$ cat config.mk
export PLATFORM = asap7
export DESIGN_NAME = bcd_countdown_timer
export DESIGN_NICKNAME = d
export VERILOG_FILES = /design/src/rtl/bcd_countdown_timer.sv
export SDC_FILE = /design/constraint.sdc
export NUM_CORES = 1
export LEC_CHECK = 0
export BUFFER_PORTS_ARGS = -buffer_cell BUFx2_ASAP7_75t_R
export CAP_MARGIN = 5
export CORE_UTILIZATION = 50
export CORNER = BC
export CTS_CLUSTER_DIAMETER = 30
export CTS_CLUSTER_SIZE = 28
export DETAILED_ROUTE_END_ITERATION = 8
export GPL_ROUTABILITY_DRIVEN = 0
export PLACE_DENSITY = 0.81
export SLEW_MARGIN = 20
export SYNTH_ARGS = -nofsm -noshare
export SYNTH_HDL_FRONTEND = slang
export SYNTH_SLANG_ARGS = --single-unit
$ cat constraint.sdc
# times in ps, capacitances in fF
create_clock -name clk -period 816 [get_ports clk]
set_clock_uncertainty 20 [all_clocks]
set_input_delay 163.2 -clock clk [delete_from_list [all_inputs] [get_ports clk]]
set_output_delay 163.2 -clock clk [all_outputs]
set_load 5 [all_outputs]
$ cat src/rtl/bcd_countdown_timer.sv
`default_nettype none
// ============================================================================
//  Module      : bcd_countdown_timer
//  Description : Multi-digit BCD down-counter with run/pause control, sticky
//                and pulsed timeout, low-time warning and optional auto-reload.
//  Revision    : 1.0 - initial release
// ============================================================================
module bcd_countdown_timer #(
   parameter int NUM_DIGITS  = 4,
   parameter int MAX_DIGIT   = 9,
   parameter int WARN_LEVEL  = 10,
   parameter int AUTO_RELOAD = 0
) (
   input  logic                    clk,
   input  logic                    rst,
   input  logic                    load,
   input  logic [4*NUM_DIGITS-1:0] load_value,
   input  logic                    enable,
   input  logic                    tick,
   output logic [4*NUM_DIGITS-1:0] digits_out,
   output logic                    running,
   output logic                    timeout,
   output logic                    timeout_pulse,
   output logic                    warn
);

   localparam int          c_W    = 4 * NUM_DIGITS;
   localparam logic [3:0]  c_MAX  = 4'(MAX_DIGIT);
   localparam logic [31:0] c_WARN = 32'(WARN_LEVEL);

   typedef enum logic [1:0] {
      IDLE    = 2'd0,
      RUN     = 2'd1,
      PAUSE   = 2'd2,
      EXPIRED = 2'd3
   } state_t;

   state_t           state_q, state_d;
   logic [c_W-1:0]   digits_q, digits_d;
   logic [c_W-1:0]   reload_q, reload_d;
   logic             running_q, timeout_q, pulse_q, warn_q;

   logic [c_W-1:0]   clamped;
   logic [c_W-1:0]   decremented;
   logic             borrow;
   logic [31:0]      next_value;
   logic             warn_d;

   // Integer interpretation of a packed BCD word, digits weighted by 10^i.
   function automatic logic [31:0] bcd_value(input logic [c_W-1:0] d);
      logic [31:0] acc;
      acc = 32'd0;
      for (int i = NUM_DIGITS - 1; i >= 0; i--) begin
         acc = acc * 32'd10 + {28'd0, d[4*i +: 4]};
      end
      return acc;
   endfunction

   // Saturate each incoming digit to the largest legal digit value.
   generate
      for (genvar g = 0; g < NUM_DIGITS; g++) begin : g_clamp
         assign clamped[4*g +: 4] = (load_value[4*g +: 4] > c_MAX) ? c_MAX
                                                                   : load_value[4*g +: 4];
      end
   endgenerate

   // Single-cycle BCD subtract-by-one: zero digits wrap to MAX and pass the borrow up.
   always_comb begin
      decremented = digits_q;
      borrow      = 1'b1;
      for (int i = 0; i < NUM_DIGITS; i++) begin
         if (borrow) begin
            if (digits_q[4*i +: 4] == 4'd0) begin
               decremented[4*i +: 4] = c_MAX;
            end else begin
               decremented[4*i +: 4] = digits_q[4*i +: 4] - 4'd1;
               borrow                = 1'b0;
            end
         end
      end
   end

   // Next-state selection: load beats every enable/tick transition.
   always_comb begin
      state_d  = state_q;
      digits_d = digits_q;
      reload_d = reload_q;
      if (load) begin
         digits_d = clamped;
         reload_d = clamped;
         if (clamped == '0) begin
            state_d = EXPIRED;
         end else if (enable) begin
            state_d = RUN;
         end else begin
            state_d = PAUSE;
         end
      end else begin
         case (state_q)
            RUN: begin
               if (!enable) begin
                  state_d = PAUSE;
               end else if (tick) begin
                  if (digits_q == c_W'(1)) begin
                     digits_d = '0;
                     state_d  = EXPIRED;
                  end else begin
                     digits_d = decremented;
                  end
               end
            end
            PAUSE: begin
               if (enable) begin
                  state_d = RUN;
               end
            end
            EXPIRED: begin
               if ((AUTO_RELOAD != 0) && enable && tick && (reload_q != '0)) begin
                  digits_d = reload_q;
                  state_d  = RUN;
               end
            end
            default: begin
               state_d = state_q;
            end
         endcase
      end
   end

   // Warning is derived from the value being registered this edge.
   always_comb begin
      next_value = bcd_value(digits_d);
      warn_d     = ((state_d == RUN) || (state_d == PAUSE)) &&
                   (next_value != 32'd0) && (next_value <= c_WARN);
   end

   // State, value and registered status outputs.
   always_ff @(posedge clk) begin
      if (rst) begin
         state_q   <= IDLE;
         digits_q  <= '0;
         reload_q  <= '0;
         running_q <= 1'b0;
         timeout_q <= 1'b0;
         pulse_q   <= 1'b0;
         warn_q    <= 1'b0;
      end else begin
         state_q   <= state_d;
         digits_q  <= digits_d;
         reload_q  <= reload_d;
         running_q <= (state_d == RUN);
         timeout_q <= (state_d == EXPIRED);
         pulse_q   <= (state_d == EXPIRED) && (state_q != EXPIRED);
         warn_q    <= warn_d;
      end
   end

   assign digits_out    = digits_q;
   assign running       = running_q;
   assign timeout       = timeout_q;
   assign timeout_pulse = pulse_q;
   assign warn          = warn_q;

endmodule
`default_nettype wire

Yosys cells after proc, flatten, opt, wreduce, memory -nomap -nowiden
Index checks and enable logic that the tools add are counted.

operators by class
  reduce and logical (&&, ||, !) cells = 10
  div/mod/pow operators = 0
  multipliers = 3
  muxes and demuxes = 29
  $add $sub $neg = 7
  bitwise operators = 0
  shifts and indexed selects = 0
  equality and inequality tests = 7
  order comparisons = 5

operators with widths
  operator                 count
  $mux W16                 5
  $mux W4                  11
  $reduce_bool A32 Y1      1
  $add A18 B4 Y19          1
  $le A19 B4 Y1 const B    1
  $mul A14 B3 Y17 const B  1
  $eq A16 B1 Y1 const B    1
  $gt A4 B4 Y1 const B     4
  $logic_not A16 Y1        1
  $logic_not A4 Y1         4
  $sub A4 B1 Y4 const B    4
  $add A13 B4 Y14          1
  $mux W2                  7
  $mul A9 B3 Y12 const B   1
  $add A8 B4 Y9            1
  $mul A4 B3 Y7 const B    1
  $eq A2 B2 Y1 const B     3
  $mux W1                  5
  $eq A2 B1 Y1 const B     2
  $pmux W2 S2              1
  $logic_and A1 B1 Y1      3
  $ne A2 B2 Y1 const B     1
  $logic_or A1 B1 Y1       1

storage, ports and cells
  latch bits = 0
  bits in writable memories = 0
  memory bits (read-only) = 0
  memories kept = 0
  bits in registers = 22
  word-level logic and storage cells = 67

Longest topological paths before layout
Gate-level depths: netlist of the first run.

  depth after elaboration = 19
  mapped depth = 34

Worst setup path after synthesis of the first run
OpenSTA, ideal clock, no wires.

  path kind = input port to flip-flop
  start = input tick
  end = register warn_q (netlist: warn)
  stages = 25
  setup slack = -79.4 ps
  arrival = 860.0 ps
  buffers on the path = 2
  path through = BUFx3 INVx1 OR3x2 AND2x2 OR5x1 NAND2x1 BUFx3 FAx1 INVx1 XNOR2x2 FAx1 INVx1 XNOR2x2 NAND2x1 FAx1 FAx1 INVx1 OR5x1 AO21x1 AOI211x1 OA221x2 AND5x1 AND4x1 OA21x2 AND5x2

between the ends
  word-level cells in the longest chain between the ends = 13
  elaborated cells on any way between the ends = 21

RTL lines
  element                                                RTL line  RTL
  from (decl)                                            19        input logic tick,
  $mux W16 *                                             103       end else if (tick) begin
  $mux W16 *                                             101       if (!enable) begin
  $mux W16 *                                             99        case (state_q)
  $mux W16 *                                             88        if (load) begin
  named net digits_d[13]                                 39        logic [c_W-1:0] digits_q, digits_d;
  $mul A4 B3 Y7 *                                        54        acc = acc * 32'd10 + {28'd0, d[4*i +: 4]};
  $add A8 B4 Y9 *                                        54
  $mul A9 B3 Y12 *                                       54
  $add A13 B4 Y14 *                                      54
  $mul A14 B3 Y17 *                                      54
  $add A18 B4 Y19 *                                      54
  branches (longest 2 deep; another with $le A19 B4 Y1)  -
  $logic_and A1 B1 Y1 *                                  134       (next_value != 32'd0) && (next_value <= c_WARN);
  to (signal assigned)                                   154       warn_q <= warn_d;
  to (decl)                                              41        logic running_q, timeout_q, pulse_q, warn_q;

Mark *: on every way through the listed nets, which the timed path passes.
A chain may end at the register's enable or synchronous reset.

Worst setup path in the final report of the first run
  start = input enable
  end = register warn_q (netlist: warn)

between the ends
  elaborated cells on any way between the ends = 22

RTL lines
  element                                                RTL line  RTL
  from (decl)                                            18        input logic enable,
  $mux W16 *                                             101
  $mux W16 *                                             99
  $mux W16 *                                             88
  named net digits_d[10]                                 39
  $add A8 B4 Y9 *                                        54
  $mul A9 B3 Y12 *                                       54
  $add A13 B4 Y14 *                                      54
  $mul A14 B3 Y17 *                                      54
  $add A18 B4 Y19 *                                      54
  branches (longest 2 deep; another with $le A19 B4 Y1)  -
  $logic_and A1 B1 Y1 *                                  134

Marked as above.

==> results of run 1 <==
-- cells in the final DEF (no fill, tap or decap), types with 7 or more instances in the layout --
cell type,n
INVx1_ASAP7_75t_R,56
BUFx3_ASAP7_75t_R,52
BUFx2_ASAP7_75t_R,43
AND2x2_ASAP7_75t_R,33
AO21x1_ASAP7_75t_R,32
NAND2x1_ASAP7_75t_R,29
AND3x1_ASAP7_75t_R,27
OA21x2_ASAP7_75t_R,24
DFFHQNx1_ASAP7_75t_R,22
OR3x1_ASAP7_75t_R,20
XNOR2x2_ASAP7_75t_R,20
NOR2x1_ASAP7_75t_R,16
FAx1_ASAP7_75t_R,11
AND4x2_ASAP7_75t_R,10
OA31x2_ASAP7_75t_R,9
OR4x1_ASAP7_75t_R,8
AND4x1_ASAP7_75t_R,7
-- kinds of logic (layout without fill, tap and decap cells) --
logic type | Yosys count | count (layout) | synth area share, %
flip-flops | 22 | 22 | 13.6
AO/OA/AOI/OAI | 103 | 103 | 27.3
AND/OR/NAND/NOR | 177 | 177 | 36.1
buffers and inverters | 78 | 153 | 9.64
XOR/XNOR | 23 | 23 | 7.84
adder cells (fa/ha/maj) | 14 | 14 | 5.59
-- final timing paths --
kind                 start             to  slack [ps]  cells after the start
max                 enable           warn          22                     30
max reg2reg  digits_out[8]           warn          76                     28
min             state_q[1]  timeout_pulse          42                      1
min reg2reg     state_q[1]  timeout_pulse          42                      1
-- per-stage QoR --
| stage | hold slack [ps] | utilization (%) | instances | TNS (ps) | cell area [um^2] |
|---|---|---|---|---|---|
| global route | 44.2 | 60.4 | 562 | 0 | 55.2 |
| global placement | 40.7 | 60.0 | 558 | -9.79 | 54.8 |
| detailed placement | 41.1 | 60.0 | 558 | -19.0 | 54.8 |
| CTS | 42.1 | 60.4 | 562 | 0 | 55.2 |
| floorplan | 35.4 | - | 417 | -67.0 | 47.4 |
| finish | 42.2 | 60.4 | 562 | 0 | 55.2 |
-- layer usage --
layer / vias up / track usage (%)
M7: - / 0
M6: 0 / 0
M5: 0 / 1.95
M4: 27 / 2.41
M3: 245 / 21.2
M2: 2179 / 20.5
M1: 1587 / -
-- power groups by stage --
stage | Clock (mW) | Sequential, mW | Combinational [mW]
6_report | 0.0218 | 0.0470 | 0.273
5_1_grt | 0.0234 | 0.0473 | 0.283
4_1_cts | 0.0224 | 0.0470 | 0.272
3_5_place_dp | 0 | 0.0484 | 0.272
3_3_place_gp | 0 | 0.0484 | 0.268
2_1_floorplan | 0 | 0.0468 | 0.225
-- synthesized netlist by cell type (all sizes together), types with 4 or more instances --
library cell	n	area, um^2
FA	11	2.25
OA31	9	1.97
NOR2	16	1.40
OA211	6	0.700
OR4	8	0.816
AO21	33	2.90
AND5	4	0.642
DFFHQN	22	6.42
AOI21	5	0.583
BUF	21	1.95
INV	57	2.60
AND3	28	2.57
OR2	7	0.642
AOI22	4	0.583
AND4	17	1.88
NAND2	29	2.54
OA21	24	2.45
OR5	6	0.700
AND2	35	3.12
OR3	23	2.08
XNOR2	20	3.21
-- flip-flops by register name (all words and copies together), names as in the netlist --
register	count
digits_out	16
state_q	2
running	1
timeout_pulse	1
timeout	1
warn	1
-- layout make-up --
class	count	share of cell area [%]
Tap cell	70	3.70
Sequential cell	22	11.6
Timing Repair Buffer	92	13.5
Multi-Input combinational cell	317	65.8
Inverter	57	4.71
Clock buffer	4	0.608
==> flow_metrics.tcl, run 1 <==
set metrics [dict create \
    setup_slack_ps 22.5 \
    rsz0062_at_grt "false" \
    syn2layout_area_growth_pct 16.8 \
    p_sw_mw 0.150 \
    cts.repair.resized 0 \
    final_antenna_net_count 0 \
    num_antenna_cells 0 \
    power.share.combinational_pct 79.9 \
    hold_buffers 0 \
    yosys_most_used_dff "DFFHQNx1_ASAP7_75t_R" \
    status "finished clean" \
    worstSetupPathType "in2reg" \
    clk_root_buffer_cell "BUFx2_ASAP7_75t_R" \
    route.vias.total 4038 \
    largest_net_degree_at_the_start_of_global_routing 16 \
    post_synth.cell_area_avg_um2 0.113 \
    drt-m2-wl_um 372 \
    routedWlPerCell_um 1.89 \
    ys_ff_latch 22 \
    finalWirelength_um 1060 \
    initial_core_util_pct 51.7 \
    clk_transition_reported_paths_ps 29 \
    ctsHtreeMaxLevel 1 \
    critPathArrivalTime_ps 803 \
    p_sw_share_pct 43.8 \
    multi_input_combinational_cell_area_um2 36.3 \
    wl_m4_um 108 \
    route.detailed.drc 0 \
    finalPower_mw 0.342 \
    cellInternalPower_mw 0.192 \
    drv_slew 0 \
    timing_worst_slew_pin_value_ps 61.2 \
    io_buffers 40 \
    synth.yosys.seq_area_share_pct 13.6 \
    cts_buffer_depth 2 \
    final_hold_viol_count 0 \
    max_stage_delay_ps 38 \
    number_of_global_route_vias_before_repair 3805 \
    cts_tree "done" \
    placement.setup.worst_slack_ps -19.0 \
    highest-signal-layer "M5" \
    timing.hold.worst.class "reg2reg" \
    fillCellCount 484 \
    count_of_final_setup_violators 0 \
    timing.max_cap.violations 0 \
    postSynthCellCount 417 \
    critical_path.startpoint_type "input port" \
    dieHeight_um 11.7 \
    synth.yosys.warnings 1 \
    drtPass1Iterations 3 \
    die_area_um2 137 \
    synthDistinctLibCells 50 \
    floorplan.io_pins 41 \
    path_buf_inv 4 \
    drive_above_1_share_pct 46.1 \
    endpoint_kind "flop" \
    p_leak_nw 38.0 \
    synthesis.area_um2 47.2 \
    tritoncts_buffers 3 \
    source_to_sink_clock_delay_at_the_later_pin_of_the_worst_skew_pair_ps 37 \
    fin_nets 525 \
    regArea_um2 6.42 \
    post-dp-hpwl_um 903 \
    via_density_per_instance 7.19 \
    core_um2 91.3 \
    power_frac_seq_pct 13.7 \
    synthArstFlopShare_pct 0 \
    min_period_ps 794 \
    clock.fmax_mhz 1260 \
    mappedNetlistNets 449 \
    m3WireLength_um 557 \
    clock_net_sink_count 22 \
    die_w_um 11.7 \
    slew_headroom_pct 80.9 \
    num_rows 35 \
    vdd_drop_max_uv 2950 \
    grt_pass1_wl_um 1730 \
    grt_util_all_layers_pct 9.60 \
    drt_iter0_drc 61 \
    critPathMaxFanout 5 \
    finalCritPeriodShare_pct 97.2 \
    worst-endpoint-required_ps 825 \
    power_density_over_the_cells_nw_per_um2 6200 \
    grt_overflow 0 \
    share_clk_of_total_power_pct 6.4 \
    cts_setup_buffers 0 \
    critical-path-top-delay-family "simple AND/OR/NAND/NOR gates" \
    timing.critical_path.slowest_stage_cell "FAx1_ASAP7_75t_R" \
]
No activity file was read; power rests on OpenSTA's default activity.
==> run 2: changes to the inputs <==
--- a/config.mk
+++ b/config.mk
@@ -7,6 +7,7 @@
 export LEC_CHECK = 0
 export BUFFER_PORTS_ARGS = -buffer_cell BUFx2_ASAP7_75t_R
 export CAP_MARGIN = 5
+export CORE_ASPECT_RATIO = 0.6
 export CORE_UTILIZATION = 50
 export CORNER = BC
 export CTS_CLUSTER_DIAMETER = 30
==> flow_metrics.tcl, run 2 (same netlist as run 1, synthesis figures left out) <==
set metrics [dict create \
    timing.hold.worst.class "reg2reg" \
    setup_total_negative_slack_ps 0 \
    p_leak_nw 37.8 \
    fin_nets 524 \
    worstHoldStart "state_q[0]" \
    drive_above_1_share_pct 46.0 \
    via_density_per_instance 7.72 \
    timing.critical_path.slowest_stage_cell "FAx1_ASAP7_75t_R" \
    cts.repair.resized 0 \
    power_density_over_the_cells_nw_per_um2 6330 \
    finalWirelength_um 1170 \
    timing.hold.worst_endpoint "timeout_pulse" \
    die_w_um 14.5 \
    die_area_um2 139 \
    worstSetupPathType "in2reg" \
    largest_register_ffs 16 \
    regArea_um2 6.42 \
    cts_buffer_depth 2 \
    hold_buffers 0 \
    dieHeight_um 9.53 \
    number_of_global_route_vias_before_repair 3756 \
    clock.fmax_mhz 1260 \
    rsz0062_at_grt "false" \
    finalCritPeriodShare_pct 97.6 \
    timing_worst_slew_pin_value_ps 77.7 \
    cts_tree "done" \
    p_sw_share_pct 44.4 \
    io_buffers 40 \
    floorplan.io_pins 41 \
    initial_core_util_pct 51.9 \
    grt_pass1_wl_um 1820 \
    worst-endpoint-required_ps 831 \
    min_period_ps 796 \
    post-dp-hpwl_um 987 \
    core_um2 90.9 \
    routedWlPerCell_um 2.15 \
    grt_util_all_layers_pct 10.3 \
    num_antenna_cells 0 \
    route.vias.total 4207 \
    syn2layout_area_growth_pct 15.8 \
    power.share.combinational_pct 79.3 \
    dp.cells 539 \
    power_frac_seq_pct 13.6 \
    route.detailed.drc 0 \
    timing.max_cap.violations 0 \
    p_sw_mw 0.153 \
    endpoint_kind "flop" \
    final_hold_slack_ps 43.0 \
    setup.reg_to_reg.worst_slack_ps 67 \
    vdd_drop_max_uv 1620 \
    clk_root_buffer_cell "BUFx4_ASAP7_75t_R" \
    drt_iter0_drc 121 \
    worstRegToRegCells 28 \
    largest_net_degree_at_the_start_of_global_routing 22 \
    max_stage_delay_ps 39 \
    critical_path.startpoint_type "input port" \
    cellInternalPower_mw 0.192 \
    tritoncts_buffers 3 \
    multi_input_combinational_cell_area_um2 36.3 \
    final_antenna_net_count 0 \
    cts_setup_buffers 0 \
    final_hold_viol_count 0 \
    ctsHtreeMaxLevel 1 \
    final_common_cell "INVx1_ASAP7_75t_R" \
    worst_r2r_endpoint "warn" \
    source_to_sink_clock_delay_at_the_later_pin_of_the_worst_skew_pair_ps 42 \
    slew_headroom_pct 75.7 \
    postLayoutCellArea_um2 54.6 \
    critPathMaxFanout 5 \
    fillCellCount 449 \
    placement.cell_area_um2 54.1 \
    drtPass1Iterations 6 \
    clk_transition_reported_paths_ps 21 \
    instances_no_fill 545 \
    status "finished clean" \
    grt_overflow 0 \
    critical_r2r_launch "digits_out[4]" \
    depth_of_the_worst_hold_timing_path 1 \
    critPathArrivalTime_ps 812 \
    share_clk_of_total_power_pct 7.1 \
    count_of_final_setup_violators 0 \
    num_rows 27 \
    clock_net_sink_count 22 \
    drv_slew 0 \
    mostFrequentLayoutCells "INVx1_ASAP7_75t_R, BUFx3_ASAP7_75t_R, BUFx2_ASAP7_75t_R, AND2x2_ASAP7_75t_R, AO21x1_ASAP7_75t_R" \
]
-- run 2: changes by cell type in the layout (fill, tap and decap cells not counted) --
cell / change
BUFx2_ASAP7_75t_R: -3
BUFx4f_ASAP7_75t_R: -1
INVx3_ASAP7_75t_R: +1
BUFx3_ASAP7_75t_R: -1
BUFx4_ASAP7_75t_R: +3
-- run 2: how the worst max path moves through the flow --
stage	depth (start not counted)	startpoint	to	slack, ps
2_1_floorplan	27	enable	warn	-67
3_3_place_gp	28	enable	warn	-32
3_5_place_dp	28	enable	warn	-46
4_1_cts	28	enable	warn	2
5_1_grt	29	enable	warn	3
6_report	30	enable	warn	20
-- run 2: layout make-up --
| type | count | area share [%] |
|---|---|---|
| clock buffer | 3 | 0.560 |
| clock inverter | 1 | 0.133 |
| inverter | 57 | 4.75 |
| multi-input combinational | 317 | 66.4 |
| sequential | 22 | 11.7 |
| tap | 54 | 2.88 |
| timing repair buffer | 91 | 13.5 |
-- run 2: worst max-delay path: cells and delay by family --
family / cells / cell delay, ps
xor+xnor: 4 / 97
compound gates: 7 / 113
buf+inv: 4 / 59
simple gates: 11 / 254
fa+ha+maj: 4 / 120
-- run 2: power groups by stage --
| stage | Combinational [mW] | Sequential, mW | Clock, mW |
|---|---|---|---|
| after detailed placement | 0.272 | 0.0485 | 0 |
| after CTS | 0.273 | 0.0470 | 0.0242 |
| after floorplan | 0.225 | 0.0468 | 0 |
| after global placement | 0.267 | 0.0485 | 0 |
| final | 0.274 | 0.0471 | 0.0244 |
| after global routing | 0.283 | 0.0472 | 0.0256 |
-- run 2: stage by stage --
step           power (mW)  utilization, %  setup WS, ps
2_1_floorplan       0.272               -         -67.0
3_3_place_gp        0.316            59.5         -31.7
3_5_place_dp        0.320            59.5         -46.3
4_1_cts             0.344            59.9          2.14
5_1_grt             0.356            60.1          3.41
6_report            0.346            60.1          19.8
-- run 2: routing by layer --
metal	routed length, um	GRT usage, %	vias up	share of wire (%)
M7	0	0	-	0
M6	0	0	0	0
M5	16	0.688	0	1.4
M4	218	4.49	34	19
M3	497	18.3	385	42
M2	440	26.4	2202	38
M1	-	-	1586	-
==> run 3: changes to the inputs <==
--- a/config.mk
+++ b/config.mk
@@ -14,6 +14,7 @@
 export CTS_CLUSTER_SIZE = 28
 export DETAILED_ROUTE_END_ITERATION = 8
 export GPL_ROUTABILITY_DRIVEN = 0
+export GPL_TIMING_DRIVEN = 0
 export PLACE_DENSITY = 0.81
 export SLEW_MARGIN = 20
 export SYNTH_ARGS = -nofsm -noshare
==> flow_metrics.tcl, run 3 (same netlist as run 1, synthesis figures left out) <==
set metrics [dict create \
    status "finished clean" \
    number_of_global_route_vias_before_repair 3591 \
    final_hold_viol_count 0 \
    cts_buffer_depth 2 \
    timing_worst_slew_pin_value_ps 84.7 \
    worst-endpoint-required_ps 832 \
    max_stage_delay_ps 33 \
    grt_pass1_wl_um 1730 \
    p_leak_nw 37.6 \
    clk_transition_reported_paths_ps 22 \
    min_period_ps 797 \
    count_of_final_setup_violators 0 \
    share_clk_of_total_power_pct 7.4 \
    p_sw_share_pct 44.7 \
    finalWirelength_um 1130 \
    grt_overflow 0 \
    tritoncts_buffers 3 \
    drtPass1Iterations 4 \
    die_area_um2 139 \
    critPathArrivalTime_ps 813 \
    grt_util_all_layers_pct 9.85 \
    critical-path-top-delay-family "simple AND/OR/NAND/NOR gates" \
    io_buffers 38 \
    worstSetupPathType "in2reg" \
    critical_path.startpoint_type "input port" \
    largest_register_ffs 16 \
    hold_buffers 0 \
    timing.max_cap.violations 0 \
    route.vias.total 4151 \
    timing.critical_path.slowest_stage_cell "FAx1_ASAP7_75t_R" \
    core_um2 90.9 \
    wl_m4_um 213 \
    final_antenna_net_count 0 \
    finalPower_mw 0.338 \
    drt_iter0_drc 71 \
    drive_above_1_share_pct 45.8 \
    p_sw_mw 0.151 \
    path_buf_inv 9 \
    post-dp-hpwl_um 913 \
    endpoint_kind "flop" \
    largest_net_degree_at_the_start_of_global_routing 14 \
    power.share.combinational_pct 79.1 \
    source_to_sink_clock_delay_at_the_later_pin_of_the_worst_skew_pair_ps 43 \
    ctsHtreeMaxLevel 1 \
    route.detailed.drc 0 \
    clock_net_sink_count 22 \
    placement.setup.worst_slack_ps -160 \
    setup_slack_ps 18.8 \
    finalCritPeriodShare_pct 97.7 \
    m3WireLength_um 453 \
    die_w_um 14.5 \
    final_common_cell "INVx1_ASAP7_75t_R" \
    setup_total_negative_slack_ps 0 \
    routedWlPerCell_um 2.12 \
    floorplan.io_pins 41 \
    power_density_over_the_cells_nw_per_um2 6250 \
    rsz0062_at_grt "false" \
    clk_root_buffer_cell "BUFx4_ASAP7_75t_R" \
    critPathMaxFanout 6 \
    via_density_per_instance 7.77 \
    num_rows 27 \
    mostFrequentLayoutCells "INVx1_ASAP7_75t_R, BUFx2_ASAP7_75t_R, AND2x2_ASAP7_75t_R, AO21x1_ASAP7_75t_R, NAND2x1_ASAP7_75t_R" \
    timing.hold.worst.class "reg2reg" \
    fin_nets 513 \
    syn2layout_area_growth_pct 14.6 \
    initial_core_util_pct 51.9 \
    cellInternalPower_mw 0.187 \
    drt-m2-wl_um 434 \
    slew_headroom_pct 73.5 \
    power_frac_seq_pct 13.5 \
    cts_tree "done" \
    dieHeight_um 9.53 \
    drv_slew 0 \
    clock.fmax_mhz 1250 \
    vdd_drop_max_uv 1660 \
    num_antenna_cells 0 \
    final_hold_slack_ps 37.0 \
]
## run 3: cell count changes in the layout (fill, tap and decap cells not counted), moves of 2 or more
cell	before	now
INVx1_ASAP7_75t_R	56	53
BUFx4f_ASAP7_75t_R	0	2
INVx2_ASAP7_75t_R	0	2
BUFx2_ASAP7_75t_R	40	47
BUFx6f_ASAP7_75t_R	0	5
BUFx3_ASAP7_75t_R	51	25
## run 3: layout make-up
cell class | count | area (um^2)
buffer | 20 | 1.98
clock buffer | 3 | 0.306
clock inverter | 1 | 0.0729
fill | 481 | 36.8
inverter | 57 | 2.67
multi-input combinational | 317 | 36.4
sequential | 22 | 6.42
tap | 54 | 1.57
timing repair buffer | 60 | 4.71
## run 3: power groups by stage
| stage | sequential [mW] | clock [mW] | combinational [mW] |
|---|---|---|---|
| 6_report | 0.0457 | 0.0249 | 0.267 |
| 3_5_place_dp | 0.0471 | 0 | 0.249 |
| 2_1_floorplan | 0.0468 | 0 | 0.225 |
| 4_1_cts | 0.0456 | 0.0247 | 0.259 |
| 3_3_place_gp | 0.0471 | 0 | 0.246 |
| 5_1_grt | 0.0458 | 0.0259 | 0.276 |
## run 3: routing by layer
layer	track usage [%]	up-vias	part of all wire, %
M6	0	0	0
M7	0	-	0
M4	4.67	34	19
M3	16.9	379	40
M5	1.41	0	2.7
M2	24.9	2174	38
M1	-	1564	-
## run 3: final timing paths
| check | slack, ps | from | endpoint | cells after the start |
|---|---|---|---|---|
| max | 19 | enable | warn | 33 |
| min | 37 | state_q[1] | timeout_pulse | 2 |
| max reg2reg | 75 | digits_out[8] | warn | 31 |
| min reg2reg | 37 | state_q[1] | timeout_pulse | 2 |
## run 3: per-stage QoR
step / area [um^2] / cells / util (%)
floorplan: 47.4 / 417 / -
finish: 54.1 / 534 / 59.5
global placement: 51.8 / 509 / 56.9
global route: 54.1 / 534 / 59.5
detailed placement: 51.8 / 509 / 56.9
CTS: 53.5 / 528 / 58.9
## run 3: tightest hold or removal path, delay by kind of cell (launching register included)
family,cells,cell delay (ps)
AO/OA/AOI/OAI,1,18
buffers and inverters,1,17
flip-flops,1,37
## run 3: repair_timing
action | 4_1_cts | 5_1_grt
setup buffers | 15 | 7
setup endpoints to repair | 1 | 1
gates resized for setup | 5 | 5
pin swaps | 11 | 14
hold endpoints to repair | 0 | 0
